This design was run with modified .lib files in place of the original ASAP7 PDK's. Gate delays, capacitances and power were changed (see the excerpt below), so these are not the results of the original ASAP7. The PDK's .lef, .gds and wire RC files are unchanged.

--- src/rtl/stream_sum_ctrl.sv ---
// stream_sum_ctrl: reduces a valid/ready stream to one total per stream through a shared external 3-input adder.
// Optional SUM_CTRL_COUNT_EN builds a saturating per-stream word counter on sum_count (else tied to 0). Rev 1.0
`default_nettype none

module stream_sum_ctrl #(
  parameter int W             = 32,
  parameter int ACC_W         = 64,
  parameter int ADDER_LATENCY = 2
) (
  input  logic               clock,
  input  logic               reset,
  input  logic               in_valid,
  output logic               in_ready,
  input  logic [W-1:0]       in_data,
  input  logic               in_last,
  output logic               sum_valid,
  input  logic               sum_ready,
  output logic [ACC_W-1:0]   sum_data,
  output logic               sum_overflow,
  output logic [31:0]        sum_count,
  output logic [ACC_W-1:0]   add_a,
  output logic [ACC_W-1:0]   add_b,
  output logic [ACC_W-1:0]   add_c,
  input  logic [ACC_W+1:0]   add_p
);

  typedef enum logic [2:0] {
    COLLECT0 = 3'd0,
    COLLECT1 = 3'd1,
    ISSUE    = 3'd2,
    WAIT     = 3'd3,
    DONE     = 3'd4
  } state_t;

  // WAIT lasts ADDER_LATENCY cycles; the counter reaching zero marks the capture edge.
  localparam logic [2:0] WAIT_INIT = 3'(ADDER_LATENCY - 1);

  state_t           state;
  state_t           state_next;
  logic [W-1:0]     x0;
  logic [W-1:0]     x1;
  logic             last_flag;
  logic [ACC_W-1:0] acc;
  logic             overflow;
  logic [2:0]       wait_cnt;
  logic             in_hs;
  logic             sum_hs;

  assign in_hs        = in_valid && in_ready;
  assign sum_hs       = sum_valid && sum_ready;
  assign sum_data     = acc;
  assign sum_overflow = overflow;

  always_ff @(posedge clock) begin
    if (reset) state <= COLLECT0;
    else       state <= state_next;
  end

  always_comb begin
    state_next = state;
    in_ready   = 1'b0;
    sum_valid  = 1'b0;
    case (state)
      COLLECT0: begin
        in_ready = !reset;
        if (in_hs) state_next = in_last ? ISSUE : COLLECT1;
      end
      COLLECT1: begin
        in_ready = !reset;
        if (in_hs) state_next = ISSUE;
      end
      ISSUE: state_next = WAIT;
      WAIT: begin
        if (wait_cnt == 3'd0) state_next = last_flag ? DONE : COLLECT0;
      end
      DONE: begin
        sum_valid = 1'b1;
        if (sum_ready) state_next = COLLECT0;
      end
      default: state_next = COLLECT0;
    endcase
  end

  always_ff @(posedge clock) begin
    if (reset) begin
      x0        <= '0;
      x1        <= '0;
      last_flag <= 1'b0;
      acc       <= '0;
      overflow  <= 1'b0;
      wait_cnt  <= '0;
      add_a     <= '0;
      add_b     <= '0;
      add_c     <= '0;
    end else begin
      case (state)
        COLLECT0: if (in_hs) begin
          x0        <= in_data;
          x1        <= '0;
          last_flag <= in_last;
        end
        COLLECT1: if (in_hs) begin
          x1        <= in_data;
          last_flag <= in_last;
        end
        ISSUE: begin
          add_a    <= ACC_W'(x0);
          add_b    <= ACC_W'(x1);
          add_c    <= acc;
          wait_cnt <= WAIT_INIT;
        end
        WAIT: begin
          if (wait_cnt == 3'd0) begin
            acc      <= add_p[ACC_W-1:0];
            overflow <= overflow | (|add_p[ACC_W+1:ACC_W]);
          end else begin
            wait_cnt <= wait_cnt - 3'd1;
          end
        end
        DONE: if (sum_ready) begin
          acc      <= '0;
          overflow <= 1'b0;
        end
        default: ;
      endcase
    end
  end

`ifdef SUM_CTRL_COUNT_EN
  logic [31:0] word_cnt;

  always_ff @(posedge clock) begin
    if (reset)                          word_cnt <= '0;
    else if (sum_hs)                    word_cnt <= '0;
    else if (in_hs && word_cnt != '1)   word_cnt <= word_cnt + 32'd1;
  end

  assign sum_count = word_cnt;
`else
  assign sum_count = '0;
`endif

endmodule

`default_nettype wire

--- config.mk ---
export PLATFORM = asap7
export DESIGN_NAME = stream_sum_ctrl
export DESIGN_NICKNAME = d
export VERILOG_FILES = /design/src/rtl/stream_sum_ctrl.sv
export SDC_FILE = /design/constraint.sdc
export NUM_CORES = 1
export LEC_CHECK = 0
export BUFFER_PORTS_ARGS = -buffer_cell BUFx2_ASAP7_75t_R
export CORE_MARGIN = 1.2
export CORE_UTILIZATION = 45
export CORNER = TC
export DETAILED_ROUTE_END_ITERATION = 8
export PLACE_DENSITY = 0.72
export SLEW_MARGIN = 20
export SYNTH_ARGS = -nofsm -noshare
export SYNTH_HDL_FRONTEND = slang
export SYNTH_SLANG_ARGS = --single-unit
export TC_NLDM_LIB_FILES = /design/modified/asap7sc7p5t_AO_RVT_TT_nldm_211120.lib /design/modified/asap7sc7p5t_INVBUF_RVT_TT_nldm_220122.lib /design/modified/asap7sc7p5t_OA_RVT_TT_nldm_211120.lib /design/modified/asap7sc7p5t_SIMPLE_RVT_TT_nldm_211120.lib /design/modified/asap7sc7p5t_SEQ_RVT_TT_nldm_220123.lib
--- constraint.sdc ---
# times in ps, capacitances in fF
create_clock -name clock -period 520 [get_ports clock]
set_input_delay 104 -clock clock [delete_from_list [all_inputs] [get_ports clock]]
set_output_delay 104 -clock clock [all_outputs]
set_load 2 [all_outputs]
--- asap7_excerpts/config.mk ---
# Excerpt of asap7/config.mk
# The design's config.mk overrides what is set with ?=.
export DONT_USE_CELLS          = *x1p*_ASAP7* *xp*_ASAP7*
export DONT_USE_CELLS          += SDF* ICG*
export PLACE_DENSITY ?= 0.60
export MIN_ROUTING_LAYER       ?= M2
export MIN_CLK_ROUTING_LAYER   ?= M4
export MAX_ROUTING_LAYER       ?= M7
--- asap7_excerpts/tech.lef ---
# Excerpt of asap7/lef/asap7_tech_1x_201209.lef
LAYER M2
  TYPE ROUTING ;
  DIRECTION HORIZONTAL ;
  WIDTH 0.018 ;
  PITCH 0.045 0.036 ;
END M2
LAYER M3
  TYPE ROUTING ;
  DIRECTION VERTICAL ;
  PITCH 0.036 ;
  WIDTH 0.018 ;
END M3
LAYER M4
  TYPE ROUTING ;
  DIRECTION HORIZONTAL ;
  PITCH 0.048 ;
  WIDTH 0.024 ;
END M4
LAYER M5
  TYPE ROUTING ;
  DIRECTION VERTICAL ;
  PITCH 0.048 ;
  WIDTH 0.024 ;
END M5
LAYER M6
  TYPE ROUTING ;
  DIRECTION HORIZONTAL ;
  PITCH 0.064 ;
  WIDTH 0.032 ;
END M6
LAYER M7
  TYPE ROUTING ;
  DIRECTION VERTICAL ;
  PITCH 0.064 ;
  WIDTH 0.032 ;
  TYPE ROUTING ;
  DIRECTION VERTICAL ;
END M7
# Excerpt of asap7/lef/asap7sc7p5t_28_R_1x_220121a.lef
SITE asap7sc7p5t
  CLASS CORE ;
  SIZE 0.054 BY 0.270 ;
END asap7sc7p5t
--- asap7_excerpts/setRC.tcl ---
# Excerpt of asap7/setRC.tcl
# Resistance in kohm and capacitance in fF, per um of wire. Final timing uses extracted values instead.
set_layer_rc -layer M2 -resistance 4.62311E-02 -capacitance 1.84542E-01
set_layer_rc -layer M3 -resistance 3.63251E-02 -capacitance 1.53955E-01
set_layer_rc -layer M4 -resistance 2.03083E-02 -capacitance 1.89434E-01
set_layer_rc -layer M5 -resistance 1.93005E-02 -capacitance 1.71593E-01
set_layer_rc -layer M6 -resistance 1.18619E-02 -capacitance 1.76146E-01
set_layer_rc -layer M7 -resistance 1.25311E-02 -capacitance 1.47030E-01
set_wire_rc -signal -resistance 3.23151E-02 -capacitance 1.73323E-01
set_wire_rc -clock -resistance 5.13971E-02 -capacitance 1.44549E-01
--- asap7_excerpts/modified/cells.lib ---
/* modified .lib (not the original values) */
/* An excerpt, not the whole library; the values are the modified ones that the flow read. It holds,
   for a selection of cell families, the type with the most instances after synthesis of the first
   run. Some cells of the worst setup path after layout of the first run are included. Some of that
   path's arcs have their delay table, with only the index points near the path's slews and loads.
   Further tables are examples, with their first few index points only. All files have the units and
   conditions of the first. Everything else is left out. */
/* /design/modified/asap7sc7p5t_AO_RVT_TT_nldm_211120.lib (modified) */
library (asap7sc7p5t_AO_RVT_TT_nldm_211120) {
  delay_model : table_lookup;
  capacitive_load_unit (1,ff);
  leakage_power_unit : "1pW";
  time_unit : "1ps";
  voltage_unit : "1V";
  input_threshold_pct_fall : 50;
  input_threshold_pct_rise : 50;
  nom_voltage : 0.7;
  output_threshold_pct_fall : 50;
  output_threshold_pct_rise : 50;
  slew_lower_threshold_pct_fall : 10;
  slew_lower_threshold_pct_rise : 10;
  slew_upper_threshold_pct_fall : 90;
  slew_upper_threshold_pct_rise : 90;
  lu_table_template (delay_template_7x7_x1) {
    variable_1 : input_net_transition;
    variable_2 : total_output_net_capacitance;
  }
  cell (AO32x1_ASAP7_75t_R) {
    area : 0.11664;
    leakage_power () {
      value : 95.1584;
    }
    pin (Y) {
      direction : output;
      function : "(A1 * A2 * A3) + (B1 * B2)";
      timing () {
        related_pin : "A1";
        timing_sense : positive_unate;
        timing_type : combinational;
        cell_rise (delay_template_7x7_x1) {
          index_1 ("5, 10");
          index_2 ("0.72, 1.44, 2.88");
          values ( \
            "25.2539, 29.4424, 36.7808", \
            "26.7298, 30.9795, 38.3152" \
          );
        }
      }
    }
    pin (A1) {
      direction : input;
      capacitance : 0.477279;
    }
    pin (A2) {
      direction : input;
      capacitance : 0.396028;
    }
    pin (A3) {
      direction : input;
      capacitance : 0.442061;
    }
    pin (B1) {
      direction : input;
      capacitance : 0.420898;
    }
    pin (B2) {
      direction : input;
      capacitance : 0.381076;
    }
  }
}
/* /design/modified/asap7sc7p5t_INVBUF_RVT_TT_nldm_220122.lib (modified) */
library (asap7sc7p5t_INVBUF_RVT_TT_nldm_211120) {
  lu_table_template (delay_template_7x7_x1) {
    variable_1 : input_net_transition;
    variable_2 : total_output_net_capacitance;
  }
  power_lut_template (power_template_7x7_x1) {
    variable_1 : input_transition_time;
    variable_2 : total_output_net_capacitance;
  }
  cell (BUFx2_ASAP7_75t_R) {
    area : 0.0729;
    leakage_power () {
      value : 73.67;
    }
    pin (Y) {
      direction : output;
      function : "A";
      internal_power () {
        related_pin : "A";
        rise_power (power_template_7x7_x1) {
          index_1 ("5, 10");
          index_2 ("1.44, 2.88, 5.76");
          values ( \
            "0.212027, 0.222167, 0.231323", \
            "0.207581, 0.216878, 0.227247" \
          );
        }
      }
    }
    pin (A) {
      direction : input;
      capacitance : 0.491537;
    }
  }
  cell (BUFx6f_ASAP7_75t_R) {
    area : 0.1458;
    pin (Y) {
      direction : output;
      function : "A";
      timing () {
        related_pin : "A";
        timing_sense : positive_unate;
        timing_type : combinational;
        cell_fall (delay_template_7x7_x1) {
          index_1 ("20, 40, 80");
          index_2 ("46.08, 92.16");
          values ( \
            "60.3176, 92.9161", \
            "68.4348, 101.197", \
            "79.9592, 112.603" \
          );
        }
      }
    }
    pin (A) {
      direction : input;
      capacitance : 1.10664;
    }
  }
  cell (INVx1_ASAP7_75t_R) {
    area : 0.04374;
    leakage_power () {
      value : 25.0678;
    }
    pin (Y) {
      direction : output;
      function : "!A";
      timing () {
        related_pin : "A";
        timing_sense : negative_unate;
        timing_type : combinational;
        cell_rise (delay_template_7x7_x1) {
          index_1 ("5, 10, 20");
          index_2 ("0.72, 1.44, 2.88");
          values ( \
            "5.73293, 8.16824, 12.9277", \
            "7.22047, 9.6412, 14.3697", \
            "9.62236, 12.6729, 17.5666" \
          );
        }
      }
    }
    pin (A) {
      direction : input;
      capacitance : 0.619928;
    }
  }
}
/* /design/modified/asap7sc7p5t_OA_RVT_TT_nldm_211120.lib (modified) */
library (asap7sc7p5t_OA_RVT_TT_nldm_211120) {
  lu_table_template (delay_template_7x7_x1) {
    variable_1 : input_net_transition;
    variable_2 : total_output_net_capacitance;
  }
  power_lut_template (power_template_7x7_x1) {
    variable_1 : input_transition_time;
    variable_2 : total_output_net_capacitance;
  }
  cell (OA211x2_ASAP7_75t_R) {
    area : 0.11664;
    leakage_power () {
      value : 102.99;
    }
    pin (Y) {
      direction : output;
      function : "(A1 * B * C) + (A2 * B * C)";
      timing () {
        related_pin : "A1";
        timing_sense : positive_unate;
        timing_type : combinational;
        cell_rise (delay_template_7x7_x1) {
          index_1 ("5, 10");
          index_2 ("1.44, 2.88");
          values ( \
            "26.0492, 30.1948", \
            "27.4444, 31.5952" \
          );
        }
      }
      internal_power () {
        related_pin : "C";
        when : "(!A1 * A2 * B)";
        rise_power (power_template_7x7_x1) {
          index_1 ("5, 10");
          index_2 ("1.44, 2.88");
          values ( \
            "0.310167, 0.320355", \
            "0.306918, 0.317336" \
          );
        }
      }
    }
    pin (A1) {
      direction : input;
      capacitance : 0.497854;
    }
    pin (A2) {
      direction : input;
      capacitance : 0.527246;
    }
    pin (B) {
      direction : input;
      capacitance : 0.401688;
    }
    pin (C) {
      direction : input;
      capacitance : 0.412543;
    }
  }
}
/* /design/modified/asap7sc7p5t_SIMPLE_RVT_TT_nldm_211120.lib (modified) */
library (asap7sc7p5t_SIMPLE_RVT_TT_nldm_211120) {
  lu_table_template (delay_template_7x7_x1) {
    variable_1 : input_net_transition;
    variable_2 : total_output_net_capacitance;
  }
  cell (AND4x1_ASAP7_75t_R) {
    area : 0.10206;
    leakage_power () {
      value : 52.5128;
    }
    pin (Y) {
      direction : output;
      function : "(A * B * C * D)";
      timing () {
        related_pin : "A";
        timing_sense : positive_unate;
        timing_type : combinational;
        cell_rise (delay_template_7x7_x1) {
          index_1 ("5, 10");
          index_2 ("0.72, 1.44");
          values ( \
            "25.3596, 29.3316", \
            "26.4465, 30.4525" \
          );
        }
      }
    }
    pin (A) {
      direction : input;
      capacitance : 0.671921;
    }
    pin (B) {
      direction : input;
      capacitance : 0.624349;
    }
    pin (C) {
      direction : input;
      capacitance : 0.620714;
    }
    pin (D) {
      direction : input;
      capacitance : 0.64159;
    }
  }
  cell (NAND2x1_ASAP7_75t_R) {
    area : 0.08748;
    leakage_power () {
      value : 46.5301;
    }
    pin (Y) {
      direction : output;
      function : "(!A) + (!B)";
      timing () {
        related_pin : "B";
        timing_sense : negative_unate;
        timing_type : combinational;
        cell_rise (delay_template_7x7_x1) {
          index_1 ("80, 160");
          index_2 ("1.44, 2.88, 5.76, 11.52");
          values ( \
            "27.0129, 35.8037, 49.1766, 69.8622", \
            "37.2164, 49.2997, 67.8651, 95.2591" \
          );
        }
      }
    }
    pin (A) {
      direction : input;
      capacitance : 1.15851;
    }
    pin (B) {
      direction : input;
      capacitance : 1.15869;
    }
  }
  cell (NOR2x1_ASAP7_75t_R) {
    area : 0.08748;
    leakage_power () {
      value : 45.1345;
    }
    pin (Y) {
      direction : output;
      function : "(!A * !B)";
      timing () {
        related_pin : "B";
        timing_sense : negative_unate;
        timing_type : combinational;
        cell_fall (delay_template_7x7_x1) {
          index_1 ("40, 80");
          index_2 ("0.72, 1.44, 2.88");
          values ( \
            "10.3892, 13.3106, 17.8189", \
            "13.7281, 17.6531, 23.871" \
          );
        }
      }
    }
    pin (A) {
      direction : input;
      capacitance : 1.01137;
    }
    pin (B) {
      direction : input;
      capacitance : 1.02735;
    }
  }
  cell (OR3x1_ASAP7_75t_R) {
    area : 0.08748;
    leakage_power () {
      value : 79.0292;
    }
    pin (Y) {
      direction : output;
      function : "(A) + (B) + (C)";
      timing () {
        related_pin : "A";
        timing_sense : positive_unate;
        timing_type : combinational;
        cell_rise (delay_template_7x7_x1) {
          index_1 ("5, 10, 20");
          index_2 ("0.72, 1.44");
          values ( \
            "15.6995, 19.3107", \
            "17.6769, 21.2812", \
            "21.0694, 24.6824" \
          );
        }
      }
    }
    pin (A) {
      direction : input;
      capacitance : 0.692066;
    }
    pin (B) {
      direction : input;
      capacitance : 0.647083;
    }
    pin (C) {
      direction : input;
      capacitance : 0.647417;
    }
  }
  cell (TIELOx1_ASAP7_75t_R) {
    area : 0.04374;
    leakage_power () {
      value : 1.6887;
    }
    pin (L) {
      direction : output;
      function : "0";
    }
  }
}
/* /design/modified/asap7sc7p5t_SEQ_RVT_TT_nldm_220123.lib (modified) */
library (asap7sc7p5t_SEQ_RVT_TT_nldm_220123) {
  lu_table_template (delay_template_7x7) {
    variable_1 : input_net_transition;
    variable_2 : total_output_net_capacitance;
  }
  power_lut_template (passive_power_template_7x1) {
    variable_1 : input_transition_time;
  }
  cell (DFFHQNx1_ASAP7_75t_R) {
    area : 0.2916;
    leakage_power () {
      value : 209.061;
    }
    pin (QN) {
      direction : output;
      function : "IQN";
    }
    pin (CLK) {
      direction : input;
      capacitance : 0.536452;
      internal_power () {
        when : "(!D * !QN)";
        fall_power (passive_power_template_7x1) {
          index_1 ("5, 10");
          values ( \
            "0.625482, 0.621741" \
          );
        }
      }
    }
    pin (D) {
      direction : input;
      capacitance : 0.631469;
    }
    ff (IQN,IQNN) {
      clocked_on : "CLK";
      next_state : "!D";
    }
  }
  cell (DFFHQNx3_ASAP7_75t_R) {
    area : 0.32076;
    pin (QN) {
      direction : output;
      function : "IQN";
      timing () {
        related_pin : "CLK";
        timing_sense : non_unate;
        timing_type : rising_edge;
        cell_fall (delay_template_7x7) {
          index_1 ("10, 20");
          index_2 ("1.44, 2.88, 5.76");
          values ( \
            "68.066, 73.0416, 81.0013", \
            "71.4244, 76.4034, 84.3623" \
          );
        }
      }
    }
    pin (CLK) {
      direction : input;
      capacitance : 0.537046;
    }
    pin (D) {
      direction : input;
      capacitance : 0.631308;
    }
    ff (IQN,IQNN) {
      clocked_on : "CLK";
      next_state : "!D";
    }
  }
}
The following results are with the modified .lib, not the original.
# --- Use of the excerpt's cells after synthesis of the first run ---
synth_cell_usage:
  columns: ["lib_cell", "count", "total_area_um2"]
  rows:
  - ["DFFHQNx1", 264, 76.982]
  - ["INVx1", 233, 10.191]
  - ["BUFx2", 228, 16.621]
  - ["OA211x2", 162, 18.896]
  - ["OR3x1", 98, 8.573]
  - ["NAND2x1", 69, 6.036]
  - ["NOR2x1", 69, 6.036]
  - ["AO32x1", 64, 7.465]
  - ["BUFx6f", 6, 0.875]
  - ["AND4x1", 5, 0.510]
  - ["TIELOx1", 1, 0.044]
  - ["types not in the excerpt (17)", 83, 9.462]
  - ["all cells", 1282, 161.692]

# --- Slew, load and delay along the final worst setup path of the first run ---
# Loads are pin plus wire capacitance. Wire resistance can move a delay away from a plain table lookup.
layout_path_start:
  path_kind: "flip-flop to output port"
  launch_clock_arrival_ps: 123.1
layout_arcs:
  columns: ["lib_cell", "arc", "edge_in_out", "wire_delay_in_ps", "input_transition_ps", "output_load_fF", "cell_delay_ps"]
  rows:
  - ["DFFHQNx3", "CLK->QN", "rise->fall", 0.0, 19.4, 1.78, 72.4]
  - ["BUFx6f", "A->Y", "fall->fall", 0.1, 28.1, 58.96, 60.2]
  - ["NAND2x1", "B->Y", "fall->rise", 11.1, 112.0, 3.69, 45.4]
  - ["NOR2x1", "B->Y", "rise->fall", 0.3, 53.3, 1.21, 13.6]
  - ["BUFx2", "A->Y", "fall->fall", 0.3, 23.5, 2.37, 34.6]
layout_path_end:
  arrival_time_ps: 361.2
  required_ps: 416.0
  setup_slack_ps: 54.8

The following results are with the modified .lib, not the original.
==> impl_metrics.tcl, run 1 <==
set metrics [dict create \
    status "finished, final reports clean" \
    nFillCells 1818 \
    final_common_cell "BUFx2" \
    numClockSinks 264 \
    clockBufferDepth 3 \
    drc 0 \
    r2r_setup_slack_ps 88 \
    path_class "flop to output port" \
    holdCritStartpoint "add_p[26]" \
    die_y_microns 21.4 \
    min_path_type "input port to flop" \
    setup-tns-final_ps 0 \
    setup_slack_ps 54.8 \
    final_util 0.521 \
    rsz0062_at_grt "false" \
    fp.coreArea_sq_um 352 \
    finalHoldViolCount 0 \
    clk_pin_slew_ps 20 \
    cts_made_buffers 37 \
    hold_slack_ps 8.91 \
    cp_max_fo 68 \
    final_cell_mix "BUFx2, DFFHQNx1, INVx1" \
    die_x_microns 21.4 \
    avgSynthCellArea_sq_um 0.126 \
    relSlewSlack 0.242 \
    grt_max_degree 99 \
    drive_gt1_frac 0.368 \
    fin_crit_ps 465 \
    post-cts-setup-buffer-count 0 \
    cp_data_arrival_time_ps 361 \
    die_area_sq_um 456 \
    row_count 69 \
    start_util 0.459 \
    p_leak_nw 121 \
    powerDensity_nw_per_um2 8500 \
    vdd_drop_max_v 0.00310 \
    port_buffers 297 \
    via_per_inst 6.95 \
    cts_max_level 2 \
    area.sequential_sq_um 77.0 \
    ys_types 28 \
    gp_congestion 0.547 \
    root_buffer "BUFx4" \
    wl_per_cell_microns 2.22 \
    yosysSeqAreaShare 0.476 \
    fmax_mhz 2150 \
    vias 11400 \
    dr.pass1.iters 4 \
    p_total_mw 1.56 \
    cts_tree "built" \
    ys_ff_latch 264 \
    cp-end-kind "output port" \
    track_usage 0.0915 \
    syn_area_sq_um 162 \
    wirelength_microns 3630 \
    fin_crit_sh 0.895 \
    dp_hpwl_microns 2520 \
    setup_viol 0 \
    netlist_instances 1282 \
    reg2reg_to "add_a[0]" \
    cp.required_ps 416 \
    final-max-slew-violation-count 0 \
    ant_nets 0 \
    yosys_warnings 1 \
    drtIter0Drc 258 \
    syn_to_final_growth_pct 13.5 \
    dpl_worst_slack_ps 107 \
    whs_path_depth 2 \
    antenna_cells 0 \
    overflow 0 \
    worstRegToRegCells 6 \
    grt_first_pass_wirelength_microns 5460 \
    nets 1576 \
    clock_latency_ps 123 \
    start_kind "flop" \
    multiInputGateArea_sq_um 54.4 \
    cts_resized 0 \
    reg2reg_from "state[2]" \
    io-pin-count 394 \
    min_to "sum_data[26]" \
    drv_cap 0 \
    grt_pass1_vias 10400 \
    finClkSkew_ps 8.27 \
    max_slew.worst_pin.slew_ps 243 \
]
[cell type report]
| type | count | share of cell area |
|---|---|---|
| Tie cell | 96 | 0.0229 |
| Multi-Input combinational cell | 523 | 0.296 |
| Timing Repair Buffer | 317 | 0.131 |
| Clock inverter | 3 | 0.00119 |
| Tap cell | 138 | 0.0219 |
| Inverter | 234 | 0.0560 |
| Sequential cell | 264 | 0.419 |
| Clock buffer | 60 | 0.0514 |
[state kept, by name, summed over array words and instances, names as in the netlist]
register / count
state: 3
x1: 32
add_c: 64
x0: 32
sum_data: 64
add_b: 32
wait_cnt: 3
sum_overflow: 1
last_flag: 1
add_a: 32
[cells by family after synthesis]
logic type,share of synthesized area
other,0.000271
AO/OA/AOI/OAI,0.197
flip-flops,0.476
AND/OR/NAND/NOR,0.139
buffers and inverters,0.187
[what timing repair did]
item / 4_1_cts / 5_1_grt
hold buffers: 0 / 7
hold endpoints to repair: 0 / 7
setup endpoints to repair: 0 / 0
[critical path, cell delays in order, from the launching register on]
cell      delay [ps]
DFFHQNx3          72
BUFx6f            60
NAND2x1           45
NOR2x1            14
BUFx2             35
[synthesized netlist by cell type (all sizes together)]
library cell | number | area, sq um
OR4 | 5 | 0.510
INV | 234 | 10.2
DFFHQN | 264 | 77.0
AO21 | 4 | 0.350
BUF | 260 | 20.0
OR5 | 1 | 0.117
AOI211 | 1 | 0.175
NAND2 | 70 | 6.18
AND3 | 1 | 0.0875
AO22 | 32 | 4.20
OR3 | 98 | 8.57
AND4 | 6 | 0.627
NAND3 | 1 | 0.160
AOI21 | 3 | 0.350
OA21 | 3 | 0.306
AO32 | 64 | 7.46
OA211 | 162 | 18.9
AND5 | 1 | 0.117
NOR2 | 70 | 6.18
TIELO | 1 | 0.0437
OAI21 | 1 | 0.117
[worst max path at each step]
stage | start | to | slack, ps | cells past startpoint
after CTS | state[1] | in_ready | 49 | 4
after global placement | reset | x0[11] | 108 | 6
after detailed placement | reset | x0[14] | 107 | 6
after floorplan | reset | x1[10] | 211 | 6
final | state[1] | in_ready | 55 | 4
after global routing | state[1] | in_ready | 36 | 4
[layer usage]
| metal | GRT usage | vias to the layer above | routed length, microns |
|---|---|---|---|
| M7 | 0 | - | 0 |
| M6 | 0 | 4 | 0 |
| M5 | 0.0391 | 4 | 263 |
| M4 | 0.0503 | 278 | 481 |
| M3 | 0.167 | 835 | 1590 |
| M2 | 0.196 | 5865 | 1300 |
| M1 | - | 4380 | - |
[stage by stage]
stage | area (sq um) | std cells
final | 184 | 1635
after global routing | 184 | 1635
after CTS | 183 | 1627
after detailed placement | 173 | 1564
after global placement | 173 | 1564
after floorplan | 166 | 1377
[power by group]
part           internal, mW  switching, mW
sequential            0.697         0.0125
combinational         0.106         0.0920
clock                 0.420          0.233
total                  1.22          0.337
(Power assumes the default switching activity.)
==> run 2: changes to the inputs <==
==> constraint.sdc (replaced) <==
# times in ps, capacitances in fF
create_clock -name clock -period 520 [get_ports clock]
set_input_delay 52 -clock clock [delete_from_list [all_inputs] [get_ports clock]]
set_output_delay 52 -clock clock [all_outputs]
set_load 2 [all_outputs]
The following results are with the modified .lib, not the original.
==> impl_metrics.tcl, run 2 (synthesized netlist as in run 1, its figures left out) <==
set metrics [dict create \
    nets 1871 \
    dpl_cell_area_sq_um 173 \
    overflow 0 \
    dr.pass1.iters 4 \
    ant_nets 0 \
    grt_pass1_vias 12100 \
    numClockSinks 264 \
    final_common_cell "BUFx2" \
    finalHoldViolCount 0 \
    status "finished, final reports clean" \
    hold_slack_ps 9.09 \
    drive_gt1_frac 0.472 \
    fmax_mhz 2240 \
    start_util 0.459 \
    final_cell_mix "BUFx2, DFFHQNx1, INVx1" \
    nFillCells 1677 \
    clock_latency_ps 125 \
    cp-end-kind "output port" \
    cts_resized 0 \
    critPathMaxStageDelay_ps 83 \
    track_usage 0.102 \
    gp_congestion 0.557 \
    port_buffers 297 \
    reg2reg_to "sum_data[53]" \
    fp.coreArea_sq_um 352 \
    syn_to_final_growth_pct 26.7 \
    cp_max_fo 104 \
    vias 12900 \
    powerDensity_nw_per_um2 7700 \
    grt_first_pass_wirelength_microns 6100 \
    clk_pin_slew_ps 19 \
    wl_per_cell_microns 2.07 \
    drc 0 \
    fin_area_sq_um 205 \
    max_slew.worst_pin.slew_ps 230 \
    cp-startpoint "state[1]" \
    wirelength_microns 3990 \
    final_util 0.582 \
    crit_chain "BUFx6f, NAND2x1, NOR2x1, BUFx2" \
    root_buffer "BUFx4" \
    dp_hpwl_microns 2490 \
    path_class "flop to output port" \
    cp_slowest_cell "DFFHQNx3" \
    min_path_type "input port to flop" \
    relSlewSlack 0.281 \
    p_total_mw 1.58 \
    whs_path_depth 3 \
    cp.required_ps 468 \
    drv_cap 0 \
    finClkSkew_ps 8.49 \
    grt_max_degree 105 \
    dpl_worst_slack_ps 146 \
    cts_made_buffers 38 \
    start_kind "flop" \
    die_y_microns 21.4 \
    cts_max_level 2 \
    io-pin-count 394 \
    layout.cells.non_filler 1930 \
    p_leak_nw 135 \
    cp_data_arrival_time_ps 394 \
    rsz0062_at_grt "false" \
    setup_viol 0 \
    antenna_cells 0 \
    placed_cells 1565 \
    via_per_inst 6.67 \
    post-cts-setup-buffer-count 0 \
    setup-tns-final_ps 0 \
    r2r_setup_slack_ps 103 \
    drtIter0Drc 309 \
    min_to "wait_cnt[1]" \
    fin_crit_ps 446 \
    setup_slack_ps 74.2 \
    fin_crit_sh 0.857 \
    final-max-slew-violation-count 0 \
    vdd_drop_max_v 0.00243 \
    worstRegToRegCells 5 \
    reg2reg_from "state[1]" \
    die_x_microns 21.4 \
    holdCritStartpoint "reset" \
    cts_tree "built" \
    die_area_sq_um 456 \
    row_count 69 \
    clockBufferDepth 3 \
]
run 2: timing repair:
item                                   CTS  global route
hold buffers                           297             2
setup endpoints to repair                0             0
endpoints found under the hold margin  133             2
run 2: layout make-up:
type	instances	area (sq um)	share of cell area
clock buffers	60	9.05	0.0442
well taps	138	4.02	0.0196
multi-input cells	523	54.4	0.266
inverters	234	10.3	0.0502
flip-flops and latches	264	77.0	0.376
tie cells	96	4.20	0.0205
clock inverters	4	0.335	0.00164
repair buffers	611	45.5	0.222
run 2: per-layer routing:
metal  wire, microns  global-route usage  vias to the layer above  part of all wire
M7                 0                   0                        -                 0
M6                 0                   0                        0                 0
M5               254              0.0377                        0             0.064
M4               564              0.0520                      277              0.14
M3              1860               0.204                     1049              0.47
M2              1310               0.205                     6580              0.33
M1                 -                   -                     4970                 -
run 2: how the worst max path moves through the flow:
stage,end,slack (ps),cells after the start
floorplan,sum_data[26],237,6
global placement,x0[15],148,6
detailed placement,x1[14],146,5
CTS,sum_valid,60,4
global route,sum_valid,54,4
finish,sum_valid,74,4
run 2: critical path, delay by kind of cell (launching register included):
family                 cells  cell delay, ps
DFF                        1              83
and+or+nand+nor            2              58
buffers and inverters      2             114
run 2: power by group:
part | switching, mW | total, mW | internal (mW) | leakage (nW)
logic | 0.0993 | 0.231 | 0.132 | 75.2
registers | 0.0129 | 0.710 | 0.697 | 53.2
clock network | 0.235 | 0.635 | 0.399 | 6.70
==> run 3: changes to the inputs <==
--- a/config.mk
+++ b/config.mk
@@ -10,7 +10,7 @@
 export CORE_UTILIZATION = 45
 export CORNER = TC
 export DETAILED_ROUTE_END_ITERATION = 8
-export PLACE_DENSITY = 0.72
+export PLACE_DENSITY = 0.75
 export SLEW_MARGIN = 20
 export SYNTH_ARGS = -nofsm -noshare
 export SYNTH_HDL_FRONTEND = slang
==> constraint.sdc (replaced) <==
# times in ps, capacitances in fF
create_clock -name clock -period 360 [get_ports clock]
set_input_delay 36 -clock clock [delete_from_list [all_inputs] [get_ports clock]]
set_output_delay 36 -clock clock [all_outputs]
set_load 2 [all_outputs]
The following results are with the modified .lib, not the original.
==> impl_metrics.tcl, run 3 (synthesized netlist as in run 1, its figures left out) <==
set metrics [dict create \
    grt_first_pass_wirelength_microns 6270 \
    row_count 69 \
    fp.coreArea_sq_um 352 \
    nets 1917 \
    final_cell_mix "BUFx2, DFFHQNx1, INVx1" \
    fin_crit_sh 0.952 \
    final_common_cell "BUFx2" \
    root_buffer "BUFx4" \
    cp_data_arrival_time_ps 307 \
    start_util 0.459 \
    dr.pass1.iters 4 \
    cp_max_fo 7 \
    clk_pin_slew_ps 20 \
    vias 13200 \
    wirelength_microns 4170 \
    cp-end-kind "output port" \
    start_kind "flop" \
    nFillCells 1585 \
    powerDensity_nw_per_um2 11100 \
    track_usage 0.104 \
    via_per_inst 6.67 \
    cts_max_level 2 \
    setup_viol 0 \
    antenna_cells 0 \
    path_class "flop to output port" \
    cp_slowest_cell "DFFHQNx1" \
    die_y_microns 21.4 \
    rsz0062_at_grt "false" \
    clockBufferDepth 3 \
    io-pin-count 394 \
    port_buffers 297 \
    hold_slack_ps 7.37 \
    cts_tree "built" \
    fmax_mhz 2920 \
    placed_cells 1572 \
    max_slew.worst_pin.slew_ps 211 \
    drive_gt1_frac 0.486 \
    finalHoldViolCount 0 \
    layout.cells.non_filler 1978 \
    overflow 0 \
    fin_crit_ps 343 \
    gp_congestion 0.549 \
    grt_pass1_vias 12400 \
    cp.required_ps 324 \
    die_x_microns 21.4 \
    drv_cap 0 \
    fin_area_sq_um 209 \
    syn_to_final_growth_pct 29.3 \
    status "finished, final reports clean" \
    crit_chain "BUFx3, NAND2x1, NOR2x1, BUFx2" \
    setup-tns-final_ps 0 \
    numClockSinks 264 \
    crit_family "buffers and inverters" \
    dp_hpwl_microns 2540 \
    vdd_drop_max_v 0.00310 \
    grt_max_degree 98 \
    finClkSkew_ps 10.8 \
    drc 0 \
    critPathMaxStageDelay_ps 73 \
    final-max-slew-violation-count 0 \
    min_path_type "input port to flop" \
    ant_nets 0 \
    p_leak_nw 138 \
    dpl_cell_area_sq_um 174 \
    wl_per_cell_microns 2.11 \
    clock_latency_ps 127 \
    crit_buf_inv 2 \
    relSlewSlack 0.341 \
    die_area_sq_um 456 \
    drtIter0Drc 312 \
    cts_made_buffers 37 \
    p_total_mw 2.32 \
]
[run 3: path summary, 6_finish.rpt]
check,cells past startpoint,slack (ps),to,from
max,4,17,sum_valid,state[0]
min,5,7,sum_data[25],add_p[25]
max reg2reg,6,26,sum_overflow,state[2]
min reg2reg,1,63,sum_overflow,sum_overflow
[run 3: final cells by class]
type	instances	area, sq um	share of cell area
flip-flops and latches	264	77.0	0.368
well taps	138	4.02	0.0192
clock inverters	2	0.146	0.000697
multi-input cells	524	54.6	0.261
inverters	234	10.3	0.0492
clock buffers	63	9.65	0.0462
tie cells	96	4.20	0.0201
repair buffers	657	49.2	0.235
[run 3: metrics by stage]
stage               setup slack (ps)   util
finish                          17.3  0.594
floorplan                       77.0      -
global placement                51.5  0.494
CTS                             7.63  0.590
global route                    1.21  0.594
detailed placement              46.3  0.494
[run 3: report_power, final]
part           total [mW]  switching, mW  internal (mW)
clock               0.952          0.340          0.612
sequential           1.02         0.0178           1.01
combinational       0.344          0.148          0.196
total                2.32          0.506           1.81
[run 3: worst register-to-register path, delay by kind of cell (launching register included)]
family          cells  stage delay (ps)
flops               1               65
simple gates        1               73
buf+inv             3              135
compound gates      2               44
[run 3: per-layer routing]
layer	global-route usage	vias up	routed length (microns)
M1	-	5065	-
M2	0.211	6780	1360
M3	0.206	1047	1990
M4	0.0529	295	550
M5	0.0385	2	264
M6	0	0	3
M7	0	-	0
[run 3: what timing repair did]
action | CTS | global route
resized for setup | 0 | 2
hold buffers | 328 | 11
hold endpoints to repair | 136 | 7
setup buffers | 0 | 0
endpoints found under the setup margin | 0 | 22
